File: config.mk
export PLATFORM = asap7
export DESIGN_NAME = id_ex_stage
export DESIGN_NICKNAME = d
export VERILOG_FILES = /design/src/rtl/id_ex_stage.sv
export SDC_FILE = /design/constraint.sdc
export NUM_CORES = 1
export LEC_CHECK = 0
export BUFFER_PORTS_ARGS = -buffer_cell BUFx2_ASAP7_75t_R
export CORE_MARGIN = 2
export CORE_UTILIZATION = 45
export CORNER = TC
export DETAILED_ROUTE_END_ITERATION = 7
export PLACE_DENSITY = 0.73
export SLEW_MARGIN = 5
export SYNTH_ARGS = -nofsm -noshare
export SYNTH_HDL_FRONTEND = slang
export SYNTH_SLANG_ARGS = --single-unit
File: constraint.sdc
# times in ps, capacitances in fF
create_clock -name clk_i -period 545 [get_ports clk_i]
set_clock_uncertainty 5 [all_clocks]
set_input_delay 109 -clock clk_i [delete_from_list [all_inputs] [get_ports clk_i]]
set_output_delay 109 -clock clk_i [all_outputs]
set_load 2 [all_outputs]
File: src/rtl/id_ex_stage.sv
// ID/EX pipeline register with forwarding, operand select and ALU control.
// Also raises the load-use hazard request toward the hazard unit.
module id_ex_stage #(
  parameter int D_WIDTH = 32,
  parameter int R_ADDR  = 5
) (
  input  logic               clk_i,
  input  logic               rst_i,
  input  logic               stall_i,
  input  logic               flush_i,
  input  logic               id_valid_i,
  input  logic [6:0]         id_opcode_i,
  input  logic [2:0]         id_funct3_i,
  input  logic               id_funct7b5_i,
  input  logic [R_ADDR-1:0]  id_rs1_i,
  input  logic [R_ADDR-1:0]  id_rs2_i,
  input  logic [R_ADDR-1:0]  id_rd_i,
  input  logic [D_WIDTH-1:0] id_rs1_data_i,
  input  logic [D_WIDTH-1:0] id_rs2_data_i,
  input  logic [D_WIDTH-1:0] id_imm_i,
  input  logic [D_WIDTH-1:0] id_pc_i,
  input  logic               exm_regwrite_i,
  input  logic [R_ADDR-1:0]  exm_rd_i,
  input  logic [D_WIDTH-1:0] exm_result_i,
  input  logic               mwb_regwrite_i,
  input  logic [R_ADDR-1:0]  mwb_rd_i,
  input  logic [D_WIDTH-1:0] mwb_data_i,
  output logic [D_WIDTH-1:0] oprnd1_o,
  output logic [D_WIDTH-1:0] oprnd2_o,
  output logic [3:0]         alu_ctrl_o,
  output logic [D_WIDTH-1:0] store_data_o,
  output logic               ex_valid_o,
  output logic [R_ADDR-1:0]  ex_rd_o,
  output logic               ex_regwrite_o,
  output logic [6:0]         ex_opcode_o,
  output logic [2:0]         ex_funct3_o,
  output logic               load_use_o
);

  localparam logic [6:0] OP_LUI    = 7'b0110111;
  localparam logic [6:0] OP_AUIPC  = 7'b0010111;
  localparam logic [6:0] OP_JAL    = 7'b1101111;
  localparam logic [6:0] OP_JALR   = 7'b1100111;
  localparam logic [6:0] OP_BRANCH = 7'b1100011;
  localparam logic [6:0] OP_LOAD   = 7'b0000011;
  localparam logic [6:0] OP_STORE  = 7'b0100011;
  localparam logic [6:0] OP_IMM    = 7'b0010011;
  localparam logic [6:0] OP_REG    = 7'b0110011;
  localparam int SH = $clog2(D_WIDTH);

  typedef struct packed {
    logic               valid;
    logic [6:0]         opcode;
    logic [2:0]         funct3;
    logic               funct7b5;
    logic [R_ADDR-1:0]  rs1;
    logic [R_ADDR-1:0]  rs2;
    logic [R_ADDR-1:0]  rd;
    logic [D_WIDTH-1:0] rs1_data;
    logic [D_WIDTH-1:0] rs2_data;
    logic [D_WIDTH-1:0] imm;
    logic [D_WIDTH-1:0] pc;
  } id_ex_t;

  id_ex_t q;

  always_ff @(posedge clk_i or posedge rst_i) begin
    if (rst_i) begin
      q <= '0;
    end else if (flush_i) begin
      q.valid <= 1'b0;
    end else if (!stall_i) begin
      q.valid    <= id_valid_i;
      q.opcode   <= id_opcode_i;
      q.funct3   <= id_funct3_i;
      q.funct7b5 <= id_funct7b5_i;
      q.rs1      <= id_rs1_i;
      q.rs2      <= id_rs2_i;
      q.rd       <= id_rd_i;
      q.rs1_data <= id_rs1_data_i;
      q.rs2_data <= id_rs2_data_i;
      q.imm      <= id_imm_i;
      q.pc       <= id_pc_i;
    end
  end

  logic is_lui, is_auipc, is_jal, is_jalr;
  logic is_br, is_ld, is_st, is_opi, is_op;

  assign is_lui   = q.opcode == OP_LUI;
  assign is_auipc = q.opcode == OP_AUIPC;
  assign is_jal   = q.opcode == OP_JAL;
  assign is_jalr  = q.opcode == OP_JALR;
  assign is_br    = q.opcode == OP_BRANCH;
  assign is_ld    = q.opcode == OP_LOAD;
  assign is_st    = q.opcode == OP_STORE;
  assign is_opi   = q.opcode == OP_IMM;
  assign is_op    = q.opcode == OP_REG;

  // x0 never forwards; EX/MEM is younger so it wins over MEM/WB
  logic exm_hit1, exm_hit2, mwb_hit1, mwb_hit2;
  logic [D_WIDTH-1:0] fwd1, fwd2, op2_raw;

  assign exm_hit1 = exm_regwrite_i && exm_rd_i != '0 && exm_rd_i == q.rs1;
  assign exm_hit2 = exm_regwrite_i && exm_rd_i != '0 && exm_rd_i == q.rs2;
  assign mwb_hit1 = mwb_regwrite_i && mwb_rd_i != '0 && mwb_rd_i == q.rs1;
  assign mwb_hit2 = mwb_regwrite_i && mwb_rd_i != '0 && mwb_rd_i == q.rs2;

  assign fwd1 = exm_hit1 ? exm_result_i :
                mwb_hit1 ? mwb_data_i   : q.rs1_data;
  assign fwd2 = exm_hit2 ? exm_result_i :
                mwb_hit2 ? mwb_data_i   : q.rs2_data;

  always_comb begin
    oprnd1_o = fwd1;
    unique case (1'b1)
      is_lui:                     oprnd1_o = '0;
      is_auipc, is_jal, is_jalr: oprnd1_o = q.pc;
      default: ;
    endcase
  end

  always_comb begin
    op2_raw = q.imm;
    unique case (1'b1)
      is_op, is_br:    op2_raw = fwd2;
      is_jal, is_jalr: op2_raw = D_WIDTH'(4);
      default: ;
    endcase
  end

  // shift amount uses only the low bits of operand 2
  assign oprnd2_o = ((is_op || is_opi) && q.funct3[1:0] == 2'b01) ?
                    {{(D_WIDTH-SH){1'b0}}, op2_raw[SH-1:0]} : op2_raw;

  always_comb begin
    alu_ctrl_o = 4'b0000;
    unique case (1'b1)
      is_op:  alu_ctrl_o = {q.funct3, q.funct7b5};
      is_opi: alu_ctrl_o = {q.funct3,
                            q.funct7b5 && q.funct3 == 3'b101};
      is_br: begin
        unique case (q.funct3[2:1])
          2'b00:   alu_ctrl_o = 4'b0001;
          2'b10:   alu_ctrl_o = 4'b0100;
          2'b11:   alu_ctrl_o = 4'b0110;
          default: alu_ctrl_o = 4'b0000;
        endcase
      end
      default: ;
    endcase
  end

  assign store_data_o  = fwd2;
  assign ex_valid_o    = q.valid;
  assign ex_rd_o       = q.rd;
  assign ex_opcode_o   = q.opcode;
  assign ex_funct3_o   = q.funct3;
  assign ex_regwrite_o = q.valid && q.rd != '0 && !is_st && !is_br;

  assign load_use_o = q.valid && is_ld && q.rd != '0 && id_valid_i &&
                      (q.rd == id_rs1_i || q.rd == id_rs2_i);

endmodule

### Yosys cells after proc, flatten, opt, wreduce, memory -nomap -nowiden

Index checks and enable logic that the tools add are counted.
Widths: inputs -> output; s select.

* muxes and demuxes: 11
* reductions and logical operators: 27
* equal/unequal tests: 20
* bitwise operators: 2

Operators by type and width (count)
* $mux 32: 5
* $mux 155: 1
* $pmux 32 s2: 2
* $eq 5x5->1: 6
* $eq 7x6->1 const B: 3
* $eq 7x7->1 const B: 3
* $logic_and 1x1->1: 15
* $reduce_bool 5->1: 3
* $eq 7x5->1 const B: 2
* $pmux 4 s3: 1
* $pmux 3 s3: 1
* $eq 7x2->1 const B: 1
* $eq 2x2->1 const B: 2
* $reduce_or 2->1: 2
* $eq 3x3->1 const B: 1
* $reduce_or 3->1: 1
* $eq 2x1->1 const B: 1
* $logic_not 1->1: 2
* $logic_not 2->1: 1
* $logic_or 1x1->1: 2
* $ne 2x1->1 const B: 1
* $not 1->1: 2
* $reduce_and 2->1: 1
* $mux 1: 1

* flip-flop bits (word level): 155
* output and inout bits: 118
* logic and storage cells: 71
* bits of input ports: 235

### Longest topological paths before layout

Gate-level depths: netlist (run 1).

* depth after elaboration: 7
* gate-level depth with buffers: 8

### Worst setup path before layout (run 1)

No wires, ideal clock.

* path kind: in2out
* from: in exm_rd_i[4]
* to: out oprnd1_o[17]
* arrival time: 309.8 ps
* required time: 431.0 ps
* slack: 121.2 ps
* stages: 6
* cells stage by stage: OR4x1 -> OA21x2 -> AND2x2 -> BUFx2 -> AO221x1 -> AO32x1

* longest elaborated chain between the ends: 5
* elaborated cells on any way between the ends: 6
* classes of those cells: 1 x eq/ne; 2 x mux; 3 x reduce/logical

Ends and longest elaborated chain
* start: declaration: line 23 `input logic [R_ADDR-1:0] exm_rd_i,`
* $reduce_bool 5->1: line 104 `assign exm_hit1 = exm_regwrite_i && exm_rd_i != '0 && exm_rd_i == q.rs1;`
* $logic_and 1x1->1: line 104
* $logic_and 1x1->1 *: line 104
* $mux 32 *: line 109 `assign fwd1 = exm_hit1 ? exm_result_i :`
* $pmux 32 s2 *: line 116 `unique case (1'b1)`
* end: declaration: line 28 `output logic [D_WIDTH-1:0] oprnd1_o,`

Mark *: on every way between the ends. The rest lies on a longest branch, timed or not.

### Worst setup path in the final report (run 1)

* from: reg q[135] (netlist bit)
* to: out store_data_o[7]

* longest elaborated chain between the ends: 4
* elaborated cells on any way between the ends: 6
* classes of those cells: 2 x eq/ne; 2 x mux; 2 x reduce/logical

Ends and longest elaborated chain
* start: declaration: line 65 `id_ex_t q;`
* $eq 5x5->1: line 107 `assign mwb_hit2 = mwb_regwrite_i && mwb_rd_i != '0 && mwb_rd_i == q.rs2;`
* $logic_and 1x1->1: line 107
* $mux 32: line 112 `mwb_hit2 ? mwb_data_i : q.rs2_data;`
* $mux 32 *: line 111 `assign fwd2 = exm_hit2 ? exm_result_i :`
* end: declaration: line 31 `output logic [D_WIDTH-1:0] store_data_o,`

Marked as above.

==> results of run 1 <==
==> worst max-delay path, cell delays in order, from the launching register on <==
cell and delay (ps):
DFFASRHQNx1 78, XOR2x2 42, AND5x1 55, NAND2x2 37, BUFx3 43, OR2x2 31
OA21x2 17, BUFx2 23
==> stage by stage <==
step           power [mW]  hold WS (ps)
6_report            1.092         28.04
5_1_grt             1.121         21.13
4_1_cts             1.084         23.65
3_5_place_dp       0.7823         65.52
3_3_place_gp       0.7802         64.98
2_1_floorplan      0.6687         63.86
==> what timing repair did <==
| action | in CTS | in global routing |
|---|---|---|
| hold buffers | 0 | 0 |
| endpoints found under the setup margin | 44 | 85 |
| gates cloned | 1 | 0 |
| setup buffers | 0 | 10 |
| resized for setup | 2 | 2 |
| pin swaps | 0 | 0 |
==> power by group <==
group / switching (mW) / internal, mW / total (mW) / leakage (nW)
combinational: 0.198 / 0.204 / 0.402 / 99.3
sequential: 0.0381 / 0.347 / 0.385 / 29.3
clock: 0.137 / 0.168 / 0.304 / 7.12
total: 0.373 / 0.719 / 1.09 / 136
==> routing by layer <==
layer | vias up | track usage [%] | share of wire (%)
M7 | - | 0 | 0
M6 | 0 | 0 | 0
M5 | 0 | 6.156 | 8.0
M4 | 258 | 8.312 | 20
M3 | 1453 | 21.85 | 41
M2 | 7050 | 27.38 | 32
M1 | 4591 | - | -
==> kinds of logic after synthesis <==
group | count (synthesis) | synth area share, %
AND/OR/NAND/NOR | 348 | 21.33
AO/OA/AOI/OAI | 336 | 25.22
buffers and inverters | 256 | 10.32
flip-flops | 155 | 39.44
XOR/XNOR | 34 | 3.670
other | 1 | 0.02936
==> worst paths after layout <==
check	end	slack, ps	cells after the start
setup / recovery	store_data_o[7]	11	7
hold / removal	ex_valid_o	28	2
setup reg to reg	ex_opcode_o[2]	386	2
hold reg to reg	q[41]	65	2
max in group asynchronous	q[36]	339	3
min in group asynchronous	q[137]	45	2
==> placed cells by master, fill, tap and decap left out, types with 6 or more instances in the layout <==
master / count
BUFx2: 354
BUFx3: 22
AND3x1: 56
INVx1: 144
OA211x2: 6
OAI21x1: 7
NAND2x1: 167
DFFASRHQNx1: 155
XOR2x2: 30
OA21x2: 186
AND5x1: 6
BUFx10: 19
AO21x1: 33
AND4x1: 37
AO221x1: 50
AO32x1: 33
TIEHIx1: 155
OR2x2: 55
AO221x2: 9
OAI22x1: 6
==> registers in the layout (all words and copies together) (netlist names) <==
name	count
ex_funct3_o	3
ex_opcode_o	7
ex_rd_o	5
ex_valid_o	1
q	139
==> area by class of cell <==
cell class | count | area, sq um | share of cell area (%)
repair buffers | 382 | 29.31 | 15.80
flip-flops and latches | 155 | 58.76 | 31.69
multi-input cells | 719 | 75.10 | 40.50
inverters | 149 | 6.619 | 3.570
clock inverters | 9 | 0.7144 | 0.3853
tie cells | 155 | 6.780 | 3.656
clock buffers | 23 | 4.301 | 2.320
well taps | 132 | 3.849 | 2.076
==> flow_summary.json, run 1 <==
{
  "ys_top_cells_by_count": "OA21x2 (186), NAND2x1 (168), DFFASRHQNx1 (155), INVx1 (145), BUFx2 (89)",
  "setup_violations": 0,
  "syn_avg_cell_area_sq_um": 0.1318,
  "hold_viol": 0,
  "fillerInstances": 1848,
  "fin_crit_sh_pct": 98.02,
  "wl_per_cell_um": 3.158,
  "grt_pass1_vias": 11550,
  "synth-seq-cells": 155,
  "synthCells": 1130,
  "clock.fmax_ghz": 1.872,
  "synth-main-ff-cell": "DFFASRHQNx1",
  "vdd_drop_max_mv": 2.152,
  "wl_mm": 5.444,
  "dpl_worst_slack_ps": 40.70,
  "die_area_sq_um": 492.6,
  "ys_warn_count": 1,
  "cp_data_required_time_ps": 431,
  "async_flop_share_pct": 100.0,
  "design.final.nets": 1814,
  "holdCritStartpoint": "flush_i",
  "synth_top_cells_by_area": "DFFASRHQNx1 (39%), OA21x2 (13%), NAND2x1 (9.9%)",
  "grt_pass1_wl_mm": 7.448,
  "vias": 13350,
  "row_count": 66,
  "cap_violations": 0,
  "p_leak_nw": 135.8,
  "r2r-start": "ex_opcode_o[2]",
  "crit_path_start_kind": "register",
  "power_density_nw_per_um2": 5888,
  "cp-end-kind": "primary output",
  "ioPinCount": 353,
  "port_buffers": 352,
  "tightest_slew_ps": 253.5,
  "worst_slack_ps": 10.81,
  "n_antenna_cell": 0,
  "path_clk_slew_ps": 17,
  "final_util_pct": 57.52,
  "routed-wl-m4_mm": 1.075,
  "die_w_um": 22.20,
  "netlist_area_sq_um": 149.0,
  "gp_congestion": 0.6216,
  "fin_crit_ps": 534.2,
  "clock_latency_ps": 86,
  "crit_path_start": "q[135]",
  "worst-path-max-fanout": 18,
  "grt_max_degree": 96,
  "grt_util_all_layers_pct": 12.78,
  "initial_utilization_pct": 46.21,
  "cts_sinks": 155,
  "syn2layout_area_growth_pct": 24.47,
  "finalSetupTns_ps": 0,
  "final_cells": 1724,
  "cts_tree": "built",
  "placed_cell_area_sq_um": 179.0,
  "drt_first_pass_iters": 4,
  "dp.cells": 1681,
  "htree_levels": 4,
  "yosysTopAreaCell": "DFFASRHQNx1",
  "yosysMostFrequentCell": "OA21x2",
  "ys_types": 38,
  "drt_iter0_markers": 470,
  "vias_per_cell": 7.745,
  "cts_root_buf": "BUFx4",
  "synth_top_cell_area_share_pct": 39.44,
  "m2_length_mm": 1.717,
  "ys_seq_area_share_pct": 39.44,
  "max_slew_margin_pct": 20.78,
  "path_class": "reg2out",
  "core_sq_um": 322.4,
  "status": "complete, no violations",
  "drt.antenna.violating_nets": 0,
  "drc": 0,
  "clockBufferDepth": 2,
  "cts_made_buffers": 17,
  "arrival_ps": 420,
  "drive_gt1_share_pct": 45.41,
  "post-dp-hpwl_mm": 4.290,
  "min_path_type": "in2reg",
  "wl_m3_mm": 2.214,
  "overflow": 0,
  "finalMaxSlewViolations": 0,
  "finalInstanceArea_sq_um": 185.4,
  "rsz0062_at_grt": "no",
  "die_h_um": 22.20
}
Note: power is estimated with default switching activity, not from simulation.
==> run 2: changes to the inputs <==
Settings changed: CORE_UTILIZATION 45 to 40, PLACE_DENSITY 0.73 to 0.66.
==> run 2 against run 1 <==
Wire length is 7.2% higher. Sequential power hardly changed. Design area is 1.5% higher. First-iteration DRC count is 12% higher.
==> flow_summary.json, run 2 (same netlist as run 1, synthesis figures left out) <==
{
  "status": "complete, no violations",
  "drt.antenna.violating_nets": 0,
  "p_int_mw": 0.7161,
  "switching_share_pct": 35.43,
  "design.final.nets": 1835,
  "row_count": 70,
  "switchingPower_mw": 0.3930,
  "die_area_sq_um": 542.8,
  "grt_pass1_vias": 11660,
  "post-dp-hpwl_mm": 4.670,
  "path_clk_slew_ps": 18,
  "power_density_nw_per_um2": 5892,
  "port_buffers": 352,
  "core_sq_um": 363.3,
  "fin_crit_sh_pct": 98.03,
  "grt_util_all_layers_pct": 12.44,
  "fillerInstances": 2091,
  "drive_gt1_share_pct": 46.19,
  "fin_crit_ps": 534.3,
  "n_antenna_cell": 0,
  "regMostFlops": "q",
  "drt_first_pass_iters": 4,
  "rsz0062_at_grt": "no",
  "cts_tree": "built",
  "worst-path-max-fanout": 33,
  "wl_per_cell_um": 3.329,
  "seqPwrFrac_pct": 34.7,
  "max_slew_margin_pct": 12.21,
  "p_leak_nw": 138.0,
  "cap_violations": 0,
  "gp_congestion": 0.6452,
  "clock_latency_ps": 88,
  "vdd_drop_max_mv": 2.616,
  "largest_register_ffs": 139,
  "min_path_type": "in2async",
  "final_cell_mix": "BUFx2 (352), OA21x2 (186), NAND2x1 (166), DFFASRHQNx1 (155), TIEHIx1 (155)",
  "power_frac_clock_pct": 28.4,
  "vias": 13490,
  "setup_violations": 0,
  "cts_made_buffers": 17,
  "ioPinCount": 353,
  "finalMaxSlewViolations": 0,
  "arrival_ps": 420,
  "grt_pass1_wl_mm": 7.956,
  "hold_viol": 0,
  "cts_root_buf": "BUFx4",
  "vias_per_cell": 7.693,
  "path_class": "reg2out",
  "grt_max_degree": 77,
  "crit_path_start_kind": "register",
  "overflow": 0,
  "finalSetupTns_ps": 0,
  "clock.fmax_ghz": 1.872,
  "cp_data_required_time_ps": 431,
  "final_util_pct": 51.82,
  "drt_iter0_markers": 525,
  "drc": 0,
  "multi_input_comb_area_sq_um": 75.22,
  "syn2layout_area_growth_pct": 26.39,
  "cp-end-kind": "primary output",
  "die_w_um": 23.30,
  "p_comb_share_pct": 36.9,
  "mostFrequentLayoutCell": "BUFx2",
  "ff_latch_area_sq_um": 58.76,
  "reg2regPathDepth": 4,
  "die_h_um": 23.30,
  "wl_mm": 5.836,
  "cts_sinks": 155,
  "clockBufferDepth": 2,
  "initial_utilization_pct": 41.00,
  "htree_levels": 4,
  "tightest_slew_ps": 280.9
}
[run 2: cell types whose count changed in the layout (fill, tap and decap cells not counted), moves of 3 or more]
cell / previous run / this run
BUFx6f: 5 / 11
BUFx3: 22 / 38
INVx3: 5 / 2
INVx5: 0 / 3
INVx4: 5 / 2
CKINVDCx5p33: 0 / 3
[run 2: what timing repair did]
| action | CTS | global route |
|---|---|---|
| endpoints found under the setup margin | 53 | 85 |
| pin swaps | 0 | 0 |
| setup buffers | 5 | 14 |
| resized for setup | 5 | 5 |
| gates cloned | 1 | 0 |
| hold buffers | 0 | 0 |
[run 2: worst paths after layout]
kind	start	slack, ps	endpoint
hold reg to reg	q[10]	65	q[10]
hold / removal	rst_i	25	ex_rd_o[0]
min in group clk_i	flush_i	26	ex_valid_o
max in group asynchronous	rst_i	338	q[55]
setup / recovery	q[137]	11	store_data_o[22]
setup reg to reg	ex_opcode_o[2]	374	ex_opcode_o[2]
[run 2: layer usage]
| layer | track usage (%) | up-vias | wire (um) |
|---|---|---|---|
| M1 | - | 4633 | - |
| M2 | 26.65 | 7288 | 1991 |
| M3 | 20.59 | 1323 | 2310 |
| M4 | 9.020 | 241 | 1066 |
| M5 | 5.935 | 0 | 468 |
| M6 | 0 | 0 | 0 |
| M7 | 0 | - | 0 |
[run 2: power by group through the flow]
stage	registers (mW)	clock network, mW	logic (mW)
finish	0.385	0.315	0.410
global route	0.387	0.328	0.425
CTS	0.388	0.318	0.397
detailed placement	0.395	0	0.391
global placement	0.395	0	0.390
floorplan	0.389	0	0.280
[run 2: final cells by class]
class,instances,share of cell area [%]
Clock buffer,20,2.083
Clock inverter,12,1.107
Inverter,149,3.516
Multi-Input combinational cell,719,39.95
Sequential cell,155,31.21
Tap cell,140,2.168
Tie cell,155,3.601
Timing Repair Buffer,403,16.37
[run 2: critical path, stage by stage (launching register included)]
cell and delay [ps]:
DFFASRHQNx1 72, XOR2x2 40, AND5x1 57, AND2x2 33
BUFx3 42, OA21x2 41, BUFx2 23
[run 2: through the flow]
step	cells	area (sq um)	worst slack, ps	power (mW)	hold slack (ps)
floorplan	1284	155.7	10.15	0.6687	63.86
global placement	1701	179.9	15.66	0.7851	64.89
detailed placement	1701	179.9	13.85	0.7864	65.31
CTS	1739	186.7	0.5432	1.103	21.89
global route	1753	188.3	2.454	1.140	19.57
finish	1753	188.3	10.75	1.109	25.20
==> run 3: changes to the inputs <==
Settings changed: CORE_UTILIZATION 40 to 45, PLACE_DENSITY 0.66 to 0.7.
Clock period 545 ps to 600 ps, I/O delays scaled along.
==> run 3 against run 2 <==
Flip-flop and latch count stayed put. Wire length decreased by 7.6%. Cell count fell by 2.5%. Register-to-register slack improved by 56 ps. Worst setup slack improved by 18 ps. Count of clock-buffer cells in the layout rose by 3.
==> flow_summary.json, run 3 (same netlist as run 1, synthesis figures left out) <==
{
  "cts_tree": "built",
  "path_class": "reg2out",
  "cp_slowest_cell": "DFFASRHQNx1",
  "finalSetupTns_ps": 0,
  "port_buffers": 352,
  "worst-path-max-fanout": 28,
  "largest_register_ffs": 139,
  "p_int_mw": 0.6468,
  "seqPwrFrac_pct": 35.9,
  "fin_crit_ps": 571.7,
  "mostFrequentLayoutCell": "BUFx2",
  "clock.fmax_ghz": 1.749,
  "grt_pass1_vias": 11390,
  "wl_mm": 5.393,
  "core_sq_um": 322.4,
  "min_path_type": "in2reg",
  "clock_latency_ps": 87,
  "tightest_slew_ps": 202.2,
  "n_antenna_cell": 0,
  "crit_path_start_kind": "register",
  "path_clk_slew_ps": 17,
  "cp-end-kind": "primary output",
  "placed_cell_area_sq_um": 178.4,
  "drc": 0,
  "power_density_nw_per_um2": 5350,
  "routed-wl-m4_um": 934,
  "setup_violations": 0,
  "row_count": 66,
  "fillerInstances": 1871,
  "switchingPower_mw": 0.3345,
  "finalMaxSlewViolations": 0,
  "fin_crit_sh_pct": 95.28,
  "cts_root_buf": "BUFx4",
  "hold_viol": 0,
  "switching_share_pct": 34.08,
  "arrival_ps": 447,
  "final_cells": 1709,
  "finalInstanceArea_sq_um": 183.4,
  "htree_levels": 4,
  "m2_length_mm": 1.708,
  "drt.antenna.violating_nets": 0,
  "vias_per_cell": 7.613,
  "vdd_drop_max_mv": 1.787,
  "cts_sinks": 155,
  "regMostFlops": "q",
  "clockBufferDepth": 2,
  "grt_max_degree": 91,
  "grt_pass1_wl_mm": 7.469,
  "p_leak_nw": 132.5,
  "die_area_sq_um": 492.6,
  "die_h_um": 22.20,
  "die_w_um": 22.20,
  "wl_m3_mm": 2.238,
  "cts_made_buffers": 17,
  "final_cell_mix": "BUFx2 (354), OA21x2 (186), NAND2x1 (168), DFFASRHQNx1 (155), TIEHIx1 (155)",
  "wl_per_cell_um": 3.156,
  "max_slew_margin_pct": 36.81,
  "design.final.nets": 1800,
  "drt_first_pass_iters": 4,
  "grt_util_all_layers_pct": 12.75,
  "initial_utilization_pct": 46.21,
  "ioPinCount": 353,
  "syn2layout_area_growth_pct": 23.13,
  "p_comb_share_pct": 36.0,
  "path_cells": "OR2x6 > OR4x2 > OA22x2 > AND3x1 > AO221x2 > BUFx2",
  "status": "complete, no violations",
  "gp_congestion": 0.6399,
  "power_frac_clock_pct": 28.1,
  "cpLargestDelayFamily": "simple AND/OR/NAND/NOR gates",
  "post-dp-hpwl_mm": 4.258,
  "crit_path_max_incr_delay_ps": 78,
  "cp_data_required_time_ps": 475,
  "dp.cells": 1678,
  "multi_input_comb_area_sq_um": 74.82,
  "worst-path-buf-inv": 1,
  "vias": 13010,
  "rsz0062_at_grt": "no",
  "drt_iter0_markers": 418,
  "ff_latch_area_sq_um": 58.76,
  "drive_gt1_share_pct": 44.90,
  "cts_hold_buf": 0,
  "overflow": 0,
  "cap_violations": 0
}
[run 3: changes by cell type in the layout (fill, tap and decap cells not counted), sizes merged]
cell and delta:
OA22 -1, CKINVDC -4, BUF -31
[run 3: power by group through the flow]
stage | Combinational (mW) | Sequential, mW | Clock (mW)
after detailed placement | 0.351 | 0.358 | 0
after global placement | 0.350 | 0.357 | 0
after CTS | 0.352 | 0.352 | 0.278
final | 0.354 | 0.352 | 0.275
after global routing | 0.368 | 0.354 | 0.288
after floorplan | 0.255 | 0.353 | 0
[run 3: per-layer routing]
metal  part of all wire [%]  global-route usage (%)  up-vias
M7                        0                       0        -
M6                        0                       0        0
M5                      9.5                   7.002        4
M4                       17                   8.177      246
M3                       41                   22.28     1216
M2                       32                   26.09     6986
M1                        -                       -     4559
[run 3: timing repair]
item	4_1_cts	5_1_grt
gates resized for setup	0	1
setup buffers	0	0
endpoints found under the setup margin	0	25
[run 3: worst paths after layout]
path | slack [ps] | start | end | depth (start not counted)
min | 38 | flush_i | ex_valid_o | 2
min in group asynchronous | 54 | rst_i | q[139] | 2
max reg2reg | 430 | ex_opcode_o[5] | ex_opcode_o[5] | 2
max in group asynchronous | 392 | rst_i | q[42] | 3
max | 28 | ex_opcode_o[0] | oprnd2_o[15] | 6
min reg2reg | 65 | q[21] | q[21] | 2
[run 3: cell type report]
| type | instances | area share, % |
|---|---|---|
| Clock buffer | 23 | 2.329 |
| Clock inverter | 8 | 0.3895 |
| Inverter | 149 | 3.609 |
| Multi-Input combinational cell | 718 | 40.79 |
| Sequential cell | 155 | 32.03 |
| Tap cell | 132 | 2.098 |
| Tie cell | 155 | 3.696 |
| Timing Repair Buffer | 369 | 15.05 |
[run 3: per-stage QoR]
| step | total power, mW | setup slack, ps | hold WS (ps) | utilization (%) |
|---|---|---|---|---|
| finish | 0.9814 | 28.33 | 37.98 | 56.90 |
| global placement | 0.7070 | 73.82 | 65.06 | 55.35 |
| global route | 1.010 | 18.20 | 31.99 | 56.90 |
| CTS | 0.9823 | 13.16 | 35.59 | 56.90 |
| floorplan | 0.6074 | 54.15 | 63.86 | - |
| detailed placement | 0.7088 | 71.77 | 65.26 | 55.35 |
